==> config.mk <==
export PLATFORM = ihp-sg13g2
export DESIGN_NAME = mealy_pattern_detector_n
export DESIGN_NICKNAME = d
export VERILOG_FILES = /design/src/rtl/mealy_pattern_detector_n.sv
export SDC_FILE = /design/constraint.sdc
export NUM_CORES = 1
export LEC_CHECK = 0
export BUFFER_PORTS_ARGS = -buffer_cell sg13g2_buf_2
export CAP_MARGIN = 40
export CORE_AREA = 20 20 83 86
export DETAILED_ROUTE_END_ITERATION = 7
export DIE_AREA = 0 0 103 106
export PLACE_DENSITY_LB_ADDON = 0.2
export REMOVE_ABC_BUFFERS = 1
export SLEW_MARGIN = 40
export SYNTH_ARGS = -nofsm -noshare
export SYNTH_HDL_FRONTEND = slang
export SYNTH_SLANG_ARGS = --single-unit
export TNS_END_PERCENT = 20
==> constraint.sdc <==
create_clock -name clock -period 0.8 [get_ports clock]
set_input_delay 0.16 -clock clock [delete_from_list [all_inputs] [get_ports clock]]
set_output_delay 0.16 -clock clock [all_outputs]
set_load 0.02 [all_outputs]
==> src/rtl/mealy_pattern_detector_n.sv <==
// DEPTH-sample serial window compared against CHANNELS programmable masked patterns, Mealy outputs.
// Optional saturating per-channel hit counters are built when MEALY_HIT_COUNT_EN is defined.

module mealy_pattern_detector_n_chan #(
  parameter int DEPTH = 4,
  parameter int CNT_W = 8
) (
  input  logic             clock,
  input  logic             reset_n,
  input  logic             accept,
  input  logic             clear,
  input  logic             no_overlap,
  input  logic [DEPTH-1:0] w,
  input  logic [DEPTH-1:0] vpos,
  input  logic [DEPTH-1:0] pat,
  input  logic [DEPTH-1:0] msk,
  output logic             o,
  output logic [CNT_W-1:0] cnt
);
  localparam int BW = $clog2(DEPTH);

  logic [BW-1:0] blk;
  logic          match;

  // A cared position must be both inside the filled window and equal to the pattern.
  assign match = &(~msk | (vpos & ~(w ^ pat)));
  assign o     = reset_n & accept & match & (blk == '0);

  always_ff @(posedge clock or negedge reset_n) begin
    if (!reset_n)                 blk <= '0;
    else if (clear || !no_overlap) blk <= '0;
    else if (o)                   blk <= BW'(DEPTH-1);
    else if (accept && blk != '0) blk <= blk - 1'b1;
  end

`ifdef MEALY_HIT_COUNT_EN
  always_ff @(posedge clock or negedge reset_n) begin
    if (!reset_n)               cnt <= '0;
    else if (clear)             cnt <= '0;
    else if (o && cnt != '1)    cnt <= cnt + 1'b1;
  end
`else
  assign cnt = '0;
`endif
endmodule

module mealy_pattern_detector_n #(
  parameter int DEPTH    = 4,
  parameter int CHANNELS = 2,
  parameter int CNT_W    = 8
) (
  input  logic                         clock,
  input  logic                         reset_n,
  input  logic                         i_valid,
  input  logic                         i,
  input  logic                         clear,
  input  logic                         no_overlap,
  input  logic [CHANNELS*DEPTH-1:0]    pattern,
  input  logic [CHANNELS*DEPTH-1:0]    mask,
  output logic [CHANNELS-1:0]          o,
  output logic [$clog2(DEPTH)-1:0]     fill,
  output logic [CHANNELS*CNT_W-1:0]    hit_count
);
  localparam int FW = $clog2(DEPTH);

  logic [DEPTH-2:0] hist;
  logic [DEPTH-1:0] w, vpos;
  logic             accept;

  assign accept = i_valid & ~clear;
  assign w      = {hist, i};

  always_comb begin
    vpos = '0;
    for (int k = 0; k < DEPTH; k++) vpos[k] = (k <= int'(fill));
  end

  // Shifting in w[DEPTH-2:0] places i at hist[0] and ages every older sample by one.
  always_ff @(posedge clock or negedge reset_n) begin
    if (!reset_n) begin
      hist <= '0;
      fill <= '0;
    end else if (clear) begin
      hist <= '0;
      fill <= '0;
    end else if (i_valid) begin
      hist <= w[DEPTH-2:0];
      if (fill != FW'(DEPTH-1)) fill <= fill + 1'b1;
    end
  end

  for (genvar c = 0; c < CHANNELS; c++) begin : g_chan
    mealy_pattern_detector_n_chan #(.DEPTH(DEPTH), .CNT_W(CNT_W)) u_chan (
      .clock      (clock),
      .reset_n    (reset_n),
      .accept     (accept),
      .clear      (clear),
      .no_overlap (no_overlap),
      .w          (w),
      .vpos       (vpos),
      .pat        (pattern[c*DEPTH +: DEPTH]),
      .msk        (mask[c*DEPTH +: DEPTH]),
      .o          (o[c]),
      .cnt        (hit_count[c*CNT_W +: CNT_W])
    );
  end
endmodule

Word level (Yosys, flattened, before mapping)
Cells that the tools add are included.
Cells by class
  add/subtract/negate cells: 3
  multipliers: 0
  div/mod/pow operators: 0
  $lt $le $gt $ge: 3
  eq/ne operators: 1
  shifts and indexed selects: 0
  multiplexer cells: 11
  bitwise operators: 17
  reductions and logical operators: 15
Operators by type and width (count)
  $mux 2: 9
  $not 4->4: 4
  $and 4x4->4: 2
  $or 4x4->4: 2
  $reduce_and 4->1: 2
  $reduce_bool 2->1: 4
  $xor 4x4->4: 2
  $and 1x1->1: 6
  $mux 3: 2
  $reduce_bool 3->1: 2
  $le 2x2->1 const A: 2
  $logic_not 2->1: 2
  $sub 2x1->2 const B: 2
  $add 2x1->2 const B: 1
  $le 1x2->1 const A: 1
  $logic_and 1x1->1: 2
  $ne 2x2->1 const B: 1
  $reduce_and 2->1: 1
  $logic_not 1->1: 1
  $logic_or 1x1->1: 1
  $not 1->1: 1
Storage, ports and cells
  flip-flop bits (word level): 9
  bits in latches: 0
  memory bits (writable): 0
  ROM bits: 0
  input port bits: 22
  output and inout bits: 20
  logic and storage cells: 54
  memories kept: 0

Depth between registers and ports, before layout
Gate-level depths: netlist of the first run.
  depth after elaboration: 9
  gate-level depth with buffers: 6

Hierarchy
Synthesis of the first run repeated with hierarchy kept, for this count alone.
Unflattened totals
  cell total of the unflattened synthesis: 102
  area total of the unflattened synthesis: 1277.3 um^2
Modules (own cells, without submodules)
  mealy_pattern_detector_n_chan: times used 2, cells each 38, area an instance 417.3 um^2, seq. area each 98.0 um^2
  mealy_pattern_detector_n: times used 1, cells each 26, area an instance 442.7 um^2, seq. area each 244.9 um^2

Worst setup path before layout of the first run
No wires, ideal clock.
  path type: reg2out
  start: register fill[1]
  end: output port o[0]
  data arrival time: 0.810 ns
  setup slack: -0.170 ns
  stages on the path, launching flop included: 7
  path buffers: 1
  path through: dfrbpq_1 > nor2_1 > nand2b_1 > a22oi_1 > nand4_1 > inv_1 > buf_1
On the way
  cells in the longest elaborated chain, start to end: 6
RTL lines
  start: declaration: line 61  | output logic [$clog2(DEPTH)-1:0] fill,
  start signal: assignment: line 88  | if (fill != FW'(DEPTH-1)) fill <= fill + 1'b1;
  $le 1x2->1 / $le 2x2->1 (equally long branches): line 75  | for (int k = 0; k < DEPTH; k++) vpos[k] = (k <= int'(fill));
  $and 4x4->4 (*): line 26  | assign match = &(~msk | (vpos & ~(w ^ pat)));
  $or 4x4->4 (*): line 26
  $reduce_and 4->1 (*): line 26
  $and 1x1->1 (*) (2 in a row): line 27  | assign o = reset_n & accept & match & (blk == '0);
  end: declaration: line 60  | output logic [CHANNELS-1:0] o,
Every way passes the cells marked *; elsewhere a longest branch is shown, timed or not.

Final worst setup path of the first run
  start: register hist[0]
  end: output port o[1]
On the way
  cells in the longest elaborated chain, start to end: 7
RTL lines
  start: declaration: line 66  | logic [DEPTH-2:0] hist;
  start signal: assignment: line 87  | hist <= w[DEPTH-2:0];
  $xor 4x4->4: line 26
  $not 4->4: line 26
  $and 4x4->4: line 26
  $or 4x4->4: line 26
  $reduce_and 4->1: line 26
  $and 1x1->1 (2 in a row): line 27
Every way passes these cells.

==> flow_summary.toml, run 1 <==
[run_status]
status = "finished with violations"
failed_checks = "setup timing"

[routing]
vias = 611
finalWirelength_um = 2733
via_per_inst = 4.849
drtIter0Drc = 14
wire_per_inst_um = 21.69
ant_nets = 0
dr.pass1.iters = 4
drc = 0

[floorplan]
die-area_um2 = 10920
fp-row-count = 16
io_pins = 42
die_x_um = 103
dieHeight_um = 106
core_area_um2 = 3774
initial_core_util_pct = 29.28
num_tap_cells = 0

[timing]
finalCriticalPeriod_ns = 1.094
slew_violations = 0
fin_skew_ns = 0.002216
hold_viol = 0
setup_viol = 6
fanout_violations = 0
rsz0062_at_grt = "true"
tightest_slew_ns = 0.2036
fmax_mhz = 913.7
fin_crit_sh_pct = 136.8
max_slew_margin_pct = 91.88
finalWorstSetupSlack_ns = -0.2945
setup_tns_ns = -1.413

[global_route]
antenna_found_initial = 0
track_usage_pct = 3.555
grt_pass1_vias = 655
gr-usage-metal4_pct = 0
grtUsagemetal3_pct = 5.596
grt_max_degree = 8
grt_pass1_wl_um = 4111
busiest_layer = "Metal2"
use_metal2_pct = 9.149
grt_overflow = 0

[final_layout]
fin_area_um2 = 1517
area_growth_pct = 37.27
insertedDiodeCount = 0
drive_gt1_share_pct = 29.37
final_cells = 126
final_nets = 149

[synth]
synth_cell_types = 18
ys_warn_count = 1
ys_seq_area_share_pct = 39.90
avgSynthCellArea_um2 = 13.48
synth_area_leaders = "dfrbpq_1, buf_1, a21oi_1, nand2_1, o21ai_1"
synth_top_cell_by_area = "dfrbpq_1"
synthesis.area_um2 = 1105
syn_inst = 82
ys_ff_latch = 9
netlist.area_leader.share_pct = 39.90

[worst_setup_path]
worstSetupEndpointType = "primary output"
required_ns = 0.64
worstSetupStartpointType = "flop"
worstPathArrival_ns = 0.93
cp_max_fo = 3
reg2reg_slack_ns = -0.27
worstSetupPathType = "reg2out"

[placed_design]
port_buffers = 25
gp_congestion = 0.5289
dpl_cell_area_um2 = 1419
place_ws_ns = -0.2034
post-dp-hpwl_um = 2440
dp.cells = 119

[clocking]
clock_latency_ns = 0.15
cts_root_buf = "buf_2"
cts_sinks = 9
cts_inserted_buffers = 3
clock_path_buffers = 2
cts_tree = "built"
clk_pin_slew_worst_paths_ns = 0.05
cts-htree-levels = 1
ctsHoldBuffers = 0

[pwr]
power_per_cell_area_nw_per_um2 = 640.4
p_total_mw = 0.9713
p_leak_nw = 144.4
ir_drop_uv = 6789

[job]
max_cap_viol_count = 0

[worst_hold_path]
min_path_type = "in2reg"
[path summary, 6_finish.rpt]
check                                                     from                                   to  depth (start not counted)
max                                        hist[0]$_DFFE_PN0P_                                 o[1]                          6
min                                                 no_overlap  g_chan[0].u_chan.blk[1]$_DFFE_PN0P_                          3
max reg2reg                                hist[0]$_DFFE_PN0P_  g_chan[1].u_chan.blk[0]$_DFFE_PN0P_                          7
min reg2reg                g_chan[0].u_chan.blk[1]$_DFFE_PN0P_  g_chan[0].u_chan.blk[1]$_DFFE_PN0P_                          2
max in group asynchronous                              reset_n  g_chan[0].u_chan.blk[0]$_DFFE_PN0P_                          3
min in group asynchronous                              reset_n  g_chan[1].u_chan.blk[1]$_DFFE_PN0P_                          2
[critical path, stage by stage (launching register included)]
cell	delay (ns)
dfrbpq_2	0.20
buf_1	0.07
xor2_1	0.09
o21ai_1	0.13
nand2_2	0.08
nor3_2	0.08
buf_2	0.11
[final cells by class]
type                    instances  area (um^2)
fillers                       262         2257
multi-input cells              49        518.9
flip-flops and latches          9        442.7
repair buffers                 44        384.7
tie cells                      16        116.1
clock buffers                   3        27.22
inverters                       4        21.77
clock inverters                 1        5.443
[layout by cell type (no fill, tap or decap), types with 4 or more instances in the layout]
master | netlist | routed
xor2_1 | 4 | 4
dfrbpq_1 | 9 | 8
nand2_1 | 9 | 8
nor2_1 | 4 | 4
inv_1 | 4 | 5
xnor2_1 | 4 | 4
a21oi_1 | 10 | 8
o21ai_1 | 7 | 7
buf_1 | 19 | 16
buf_2 | 0 | 30
tielo | 1 | 16
[repair_timing]
action,in CTS,in global routing
pin swaps,7,5
setup buffers,3,1
gates resized for setup,5,4
endpoints found under the setup margin,6,8
[cells by family (layout without fill, tap and decap cells)]
kind of cell	Yosys count	after routing	share of synthesized area, %
buffers and inverters	23	52	14.45
AND/OR/NAND/NOR	21	21	16.91
AO/OA/AOI/OAI	20	20	17.57
other	1	16	0.6568
flip-flops	9	9	39.90
XOR/XNOR	8	8	10.51
[where the power goes]
part           internal, mW  switching, mW
logic                0.0709          0.102
clock network        0.0781         0.0936
registers             0.621        0.00563
[flip-flops by register name (all words and copies together) (netlist names)]
name,flops
g_chan.u_chan.blk,4
fill,2
hist,3
[layer usage]
layer / vias up / part of all wire (%) / routed length, um
Metal1: 336 / - / -
Metal2: 271 / 51 / 1404
Metal3: 4 / 48 / 1315
Metal4: 0 / 0.48 / 13
Metal5: - / 0 / 0
[cell usage after synthesis]
| cell type | number |
|---|---|
| buf_1 | 19 |
| a21oi_1 | 10 |
| dfrbpq_1 | 9 |
| nand2_1 | 9 |
| o21ai_1 | 7 |
| inv_1 | 4 |
| nor2_1 | 4 |
| xnor2_1 | 4 |
| xor2_1 | 4 |
| a221oi_1 | 2 |
| nand2b_1 | 2 |
| nand3b_1 | 2 |
| a22oi_1 | 1 |
| nand4_1 | 1 |
| nor3_1 | 1 |
| nor3_2 | 1 |
| or3_1 | 1 |
| tielo | 1 |
[metrics by stage]
stage                     utilization [%]  hold WS [ns]
after floorplan                         -        0.2127
after global placement              37.60        0.3204
after detailed placement            37.60        0.3181
after CTS                           39.90        0.2070
after global routing                40.19        0.2118
final                               40.19        0.2172
No activity file was read; power rests on OpenSTA's default activity.
==> inputs of run 2 (changes only) <==
--- a/config.mk
+++ b/config.mk
@@ -10,7 +10,7 @@
 export CORE_AREA = 20 20 83 86
 export DETAILED_ROUTE_END_ITERATION = 7
 export DIE_AREA = 0 0 103 106
-export PLACE_DENSITY_LB_ADDON = 0.2
+export PLACE_DENSITY = 0.65
 export REMOVE_ABC_BUFFERS = 1
 export SLEW_MARGIN = 40
 export SYNTH_ARGS = -nofsm -noshare
==> flow_summary.toml, run 2 (synthesis gave the netlist of run 1 again) <==
[final_layout]
area_growth_pct = 36.78
fin_area_um2 = 1511
largest_reg_flops = 4
nFillCells = 258
drive_gt1_share_pct = 30.40
regMostFlops = "g_chan.u_chan.blk"
insertedDiodeCount = 0
final_cell_mix = "buf_2, tielo, buf_1"
final_cells = 125
reg_top3 = "g_chan.u_chan.blk x4, hist x3, fill x2"
final_common_cell = "buf_2"
final_nets = 148

[routing]
dr.pass1.iters = 4
via_per_inst = 4.872
ant_nets = 0
drc = 0
drtIter0Drc = 43
wire_per_inst_um = 24.14
vias = 609
finalWirelength_um = 3017

[floorplan]
initial_core_util_pct = 29.28
io_pins = 42
fp-row-count = 16
core_area_um2 = 3774
dieHeight_um = 106
die-area_um2 = 10920
die_x_um = 103
num_tap_cells = 0

[global_route]
grt_max_degree = 7
track_usage_pct = 3.978
grt_overflow = 0
antenna_found_initial = 0
grt_pass1_wl_um = 4471
grt_pass1_vias = 644

[timing]
setup_viol = 6
fanout_violations = 0
slew_violations = 0
tightest_slew_ns = 0.1684
hold_viol = 0
finalCriticalPeriod_ns = 1.078
fin_skew_ns = 0.004933
fin_crit_sh_pct = 134.8
fmax_mhz = 927.6
max_slew_margin_pct = 93.28
finalWorstSetupSlack_ns = -0.2780
rsz0062_at_grt = "true"

[clocking]
clock_path_buffers = 2
cts_root_buf = "buf_2"
cts_sinks = 9
clock_latency_ns = 0.16
cts_tree = "built"
clk_pin_slew_worst_paths_ns = 0.06
cts-htree-levels = 1
cts_inserted_buffers = 3

[worst_setup_path]
slowest_delay_ns = 0.20
worstSetupEndpointType = "primary output"
critPathSlowestCell = "dfrbpq_1"
crit_buf_inv = 2
critical_path.cell_chain = "xnor2_1 -> nand2_1 -> a22oi_1 -> nand4_1 -> inv_1 -> buf_8"
cp_top_family = "simple AND/OR/NAND/NOR gates"
cp_max_fo = 2
worstSetupStartpointType = "flop"
required_ns = 0.64
worstPathArrival_ns = 0.92
worstSetupPathType = "reg2out"

[placed_design]
place_ws_ns = -0.2212
dp.cells = 119
post-dp-hpwl_um = 2488
port_buffers = 25
gp_congestion = 0.5858
dpl_cell_area_um2 = 1419

[run_status]
status = "finished with violations"
failed_checks = "setup timing"

[job]
max_cap_viol_count = 0

[pwr]
p_leak_nw = 145.2
p_total_mw = 0.9762
ir_drop_uv = 4132
power_per_cell_area_nw_per_um2 = 645.9

[worst_hold_path]
min_path_type = "in2reg"
==> run 2: cell count changes in the layout (fill, tap and decap cells not counted) <==
cell	delta
dfrbpq_1	-1
dfrbpq_2	+1
buf_1	-1
==> run 2: area by class of cell <==
| cell class | count | area [um^2] | share of cell area, % |
|---|---|---|---|
| Multi-Input combinational cell | 49 | 518.9 | 34.33 |
| Inverter | 4 | 21.77 | 1.441 |
| Clock inverter | 1 | 5.443 | 0.3601 |
| Clock buffer | 3 | 27.22 | 1.801 |
| Timing Repair Buffer | 43 | 377.4 | 24.97 |
| Tie cell | 16 | 116.1 | 7.683 |
| Sequential cell | 9 | 444.5 | 29.41 |
==> run 2: worst paths after layout <==
kind                                                          start                                  end  slack [ns]  cells after the start
worst min-delay path                                     no_overlap  g_chan[0].u_chan.blk[1]$_DFFE_PN0P_        0.24                      3
max in group asynchronous                                   reset_n  g_chan[0].u_chan.blk[0]$_DFFE_PN0P_        0.25                      3
min in group asynchronous                                   reset_n                  hist[2]$_DFFE_PN0P_        0.31                      2
worst max register to register                  hist[0]$_DFFE_PN0P_  g_chan[1].u_chan.blk[0]$_DFFE_PN0P_       -0.25                      6
worst max-delay path                            hist[1]$_DFFE_PN0P_                                 o[0]       -0.28                      6
worst min register to register  g_chan[0].u_chan.blk[1]$_DFFE_PN0P_  g_chan[0].u_chan.blk[1]$_DFFE_PN0P_        0.34                      2
==> run 2: tightest hold or removal path, cell delays in order <==
cell and delay, ns:
buf_2 0.06, nand2b_1 0.10, a21oi_2 0.04
==> run 2: power by group <==
part | internal [mW] | switching, mW
logic | 0.0699 | 0.103
registers | 0.621 | 0.00604
clock network | 0.0782 | 0.0973
==> run 2: metal layers <==
metal   share of wire, %  wire, um  vias to the layer above  GRT usage (%)
Metal5                 0         0                        -              0
Metal2                51      1532                      263          10.53
Metal4               2.4        72                        0              0
Metal3                47      1412                       14          6.057
Metal1                 -         -                      332              -
==> run 2: repair_timing <==
item,4_1_cts,5_1_grt
pin swaps,9,0
endpoints found under the setup margin,6,7
setup buffers,2,0
gates resized for setup,8,2
hold buffers,0,0
==> run 2: stage by stage <==
stage | utilization [%] | hold slack [ns] | setup TNS, ns
2_1_floorplan | - | 0.2127 | -0.6069
3_3_place_gp | 37.60 | 0.3082 | -0.8933
3_5_place_dp | 37.60 | 0.3168 | -1.069
4_1_cts | 39.86 | 0.2195 | -1.257
5_1_grt | 40.05 | 0.2370 | -1.920
6_report | 40.05 | 0.2379 | -1.348
==> inputs of run 3 (changes only) <==
--- a/config.mk
+++ b/config.mk
@@ -10,10 +10,11 @@
 export CORE_AREA = 20 20 83 86
 export DETAILED_ROUTE_END_ITERATION = 7
 export DIE_AREA = 0 0 103 106
-export PLACE_DENSITY = 0.65
+export PLACE_DENSITY = 0.7
 export REMOVE_ABC_BUFFERS = 1
 export SLEW_MARGIN = 40
 export SYNTH_ARGS = -nofsm -noshare
 export SYNTH_HDL_FRONTEND = slang
+export SYNTH_HIERARCHICAL = 1
 export SYNTH_SLANG_ARGS = --single-unit
 export TNS_END_PERCENT = 20
==> flow_summary.toml, run 3 <==
[worst_setup_path]
cp_max_fo = 3
required_ns = 0.64
worstSetupEndpointType = "primary output"
worstSetupStartpointType = "flop"
rr_worst_depth = 6
worstSetupPathType = "reg2out"
worstPathArrival_ns = 0.94

[synth]
synth_area_leaders = "dfrbpq_1, buf_1, xor2_1, o21ai_1, nor2b_1"
avgSynthCellArea_um2 = 12.52
netlist.area_leader.share_pct = 34.52
syn_inst = 102
ys.flop_type = "dfrbpq_1"
synth_cell_types = 20
synth_most_common_cell = "buf_1"
synth_common_cells = "buf_1, o21ai_1, inv_1"
ys_ff_latch = 9
synthesis.area_um2 = 1277
synth_top_cell_by_area = "dfrbpq_1"
ys_seq_area_share_pct = 34.52
ys_warn_count = 5

[routing]
vias = 680
dr.pass1.iters = 4
drc = 0
via_per_inst = 4.564
drtIter0Drc = 45
wire_per_inst_um = 20.95
finalWirelength_um = 3122
ant_nets = 0

[floorplan]
die-area_um2 = 10920
fp-row-count = 16
num_tap_cells = 0
core_area_um2 = 3774
die_x_um = 103
initial_core_util_pct = 33.85
dieHeight_um = 106
io_pins = 42

[clocking]
cts_sinks = 9
clock_path_buffers = 2
cts-htree-levels = 1
cts_inserted_buffers = 3
clock_latency_ns = 0.16
clk_pin_slew_worst_paths_ns = 0.07
cts_root_buf = "buf_2"
cts_tree = "built"
cts_setup_buffers = 0
ctsHoldBuffers = 0

[timing]
fin_skew_ns = 0.01169
setup_viol = 6
hold_viol = 0
finalCriticalPeriod_ns = 1.097
finalWorstSetupSlack_ns = -0.2967
tightest_slew_ns = 0.1886
fanout_violations = 0
whs_ns = 0.2428
slew_violations = 0
max_slew_margin_pct = 92.48
fmax_mhz = 911.8
rsz0062_at_grt = "true"
fin_crit_sh_pct = 137.1

[pwr]
power_per_cell_area_nw_per_um2 = 608.7
ir_drop_uv = 6500
p_leak_nw = 134.4
p_total_mw = 1.009

[job]
max_cap_viol_count = 0

[final_layout]
area_growth_pct = 29.83
final_cells = 149
final_common_cell = "buf_2"
largest_reg_flops = 4
regMostFlops = "g_chan.u_chan/blk"
final_cell_mix = "buf_2, buf_1, tielo"
final_nets = 172
insertedDiodeCount = 0
drive_gt1_share_pct = 22.82
fin_area_um2 = 1658
reg_top3 = "g_chan.u_chan/blk x4, hist x3, fill x2"

[global_route]
grt_pass1_vias = 725
antenna_found_initial = 0
grt_overflow = 0
track_usage_pct = 4.036
grt_pass1_wl_um = 4687
grt_max_degree = 9

[worst_hold_path]
min_path_type = "in2reg"
worst_hold_path.num_cells = 4

[placed_design]
post-dp-hpwl_um = 2823
dpl_cell_area_um2 = 1618
place_ws_ns = -0.2319
dp.cells = 145
gp_congestion = 0.5435
port_buffers = 25

[run_status]
status = "finished with violations"
failed_checks = "setup timing"
run 3: cell types whose count changed after synthesis, sizes merged, moves of 3 or more:
cell	change
nand2b	+3
and2	+3
nor2b	+7
a21oi	-6
inv	+7
xor2	+4
nand3	+6
xnor2	-4
o21ai	+5
nand2	-4
run 3: repair_timing:
action / CTS / global route
endpoints found under the setup margin: 7 / 6
gates cloned: 0 / 0
gates resized for setup: 4 / 0
pin swaps: 6 / 4
run 3: cell type report:
cell class                 instances  area (um^2)
fill                             259         2116
multi-input combinational         61        607.8
sequential                         9        446.3
timing repair buffer              46        381.0
tie                               18        130.6
inverter                          11        59.88
clock buffer                       3        27.22
clock inverter                     1        5.443
run 3: final timing paths:
| path | to | from | slack [ns] |
|---|---|---|---|
| min in group asynchronous | g_chan[0].u_chan/blk[0]$_DFFE_PN0P_ | reset_n | 0.30 |
| max reg2reg | g_chan[1].u_chan/blk[0]$_DFFE_PN0P_ | fill[1]$_DFFE_PN0P_ | -0.14 |
| max | o[1] | fill[1]$_DFFE_PN0P_ | -0.30 |
| min reg2reg | g_chan[0].u_chan/blk[1]$_DFFE_PN0P_ | g_chan[0].u_chan/blk[1]$_DFFE_PN0P_ | 0.33 |
| max in group asynchronous | hist[1]$_DFFE_PN0P_ | reset_n | 0.37 |
| min | hist[0]$_DFFE_PN0P_ | i | 0.24 |
run 3: where the power goes:
part | internal [mW] | switching, mW
Sequential | 0.621 | 0.00669
Combinational | 0.0818 | 0.113
Clock | 0.0786 | 0.109
run 3: critical path, stage by stage, from the launching register on:
cell,delay (ns)
dfrbpq_2,0.21
and2_1,0.09
inv_1,0.03
o21ai_1,0.09
nand3_1,0.15
nor2_1,0.08
buf_2,0.11
run 3: cells by family after synthesis:
family | synth area share (%)
xor+xnor | 9.091
other cells | 1.705
buf+inv | 16.19
flops | 34.52
simple gates | 25.43
compound gates | 13.06
run 3: through the flow:
step / TNS, ns / utilization, %
after floorplan: -0.5252 / -
after global placement: -0.9497 / 42.88
after detailed placement: -1.128 / 42.88
after CTS: -1.014 / 43.94
after global routing: -1.535 / 43.94
final: -1.029 / 43.94
run 3: metal layers:
metal   global-route usage, %  routed length (um)
Metal2                  10.57                1750
Metal4                      0                  50
Metal3                  6.221                1321
Metal5                      0                   0
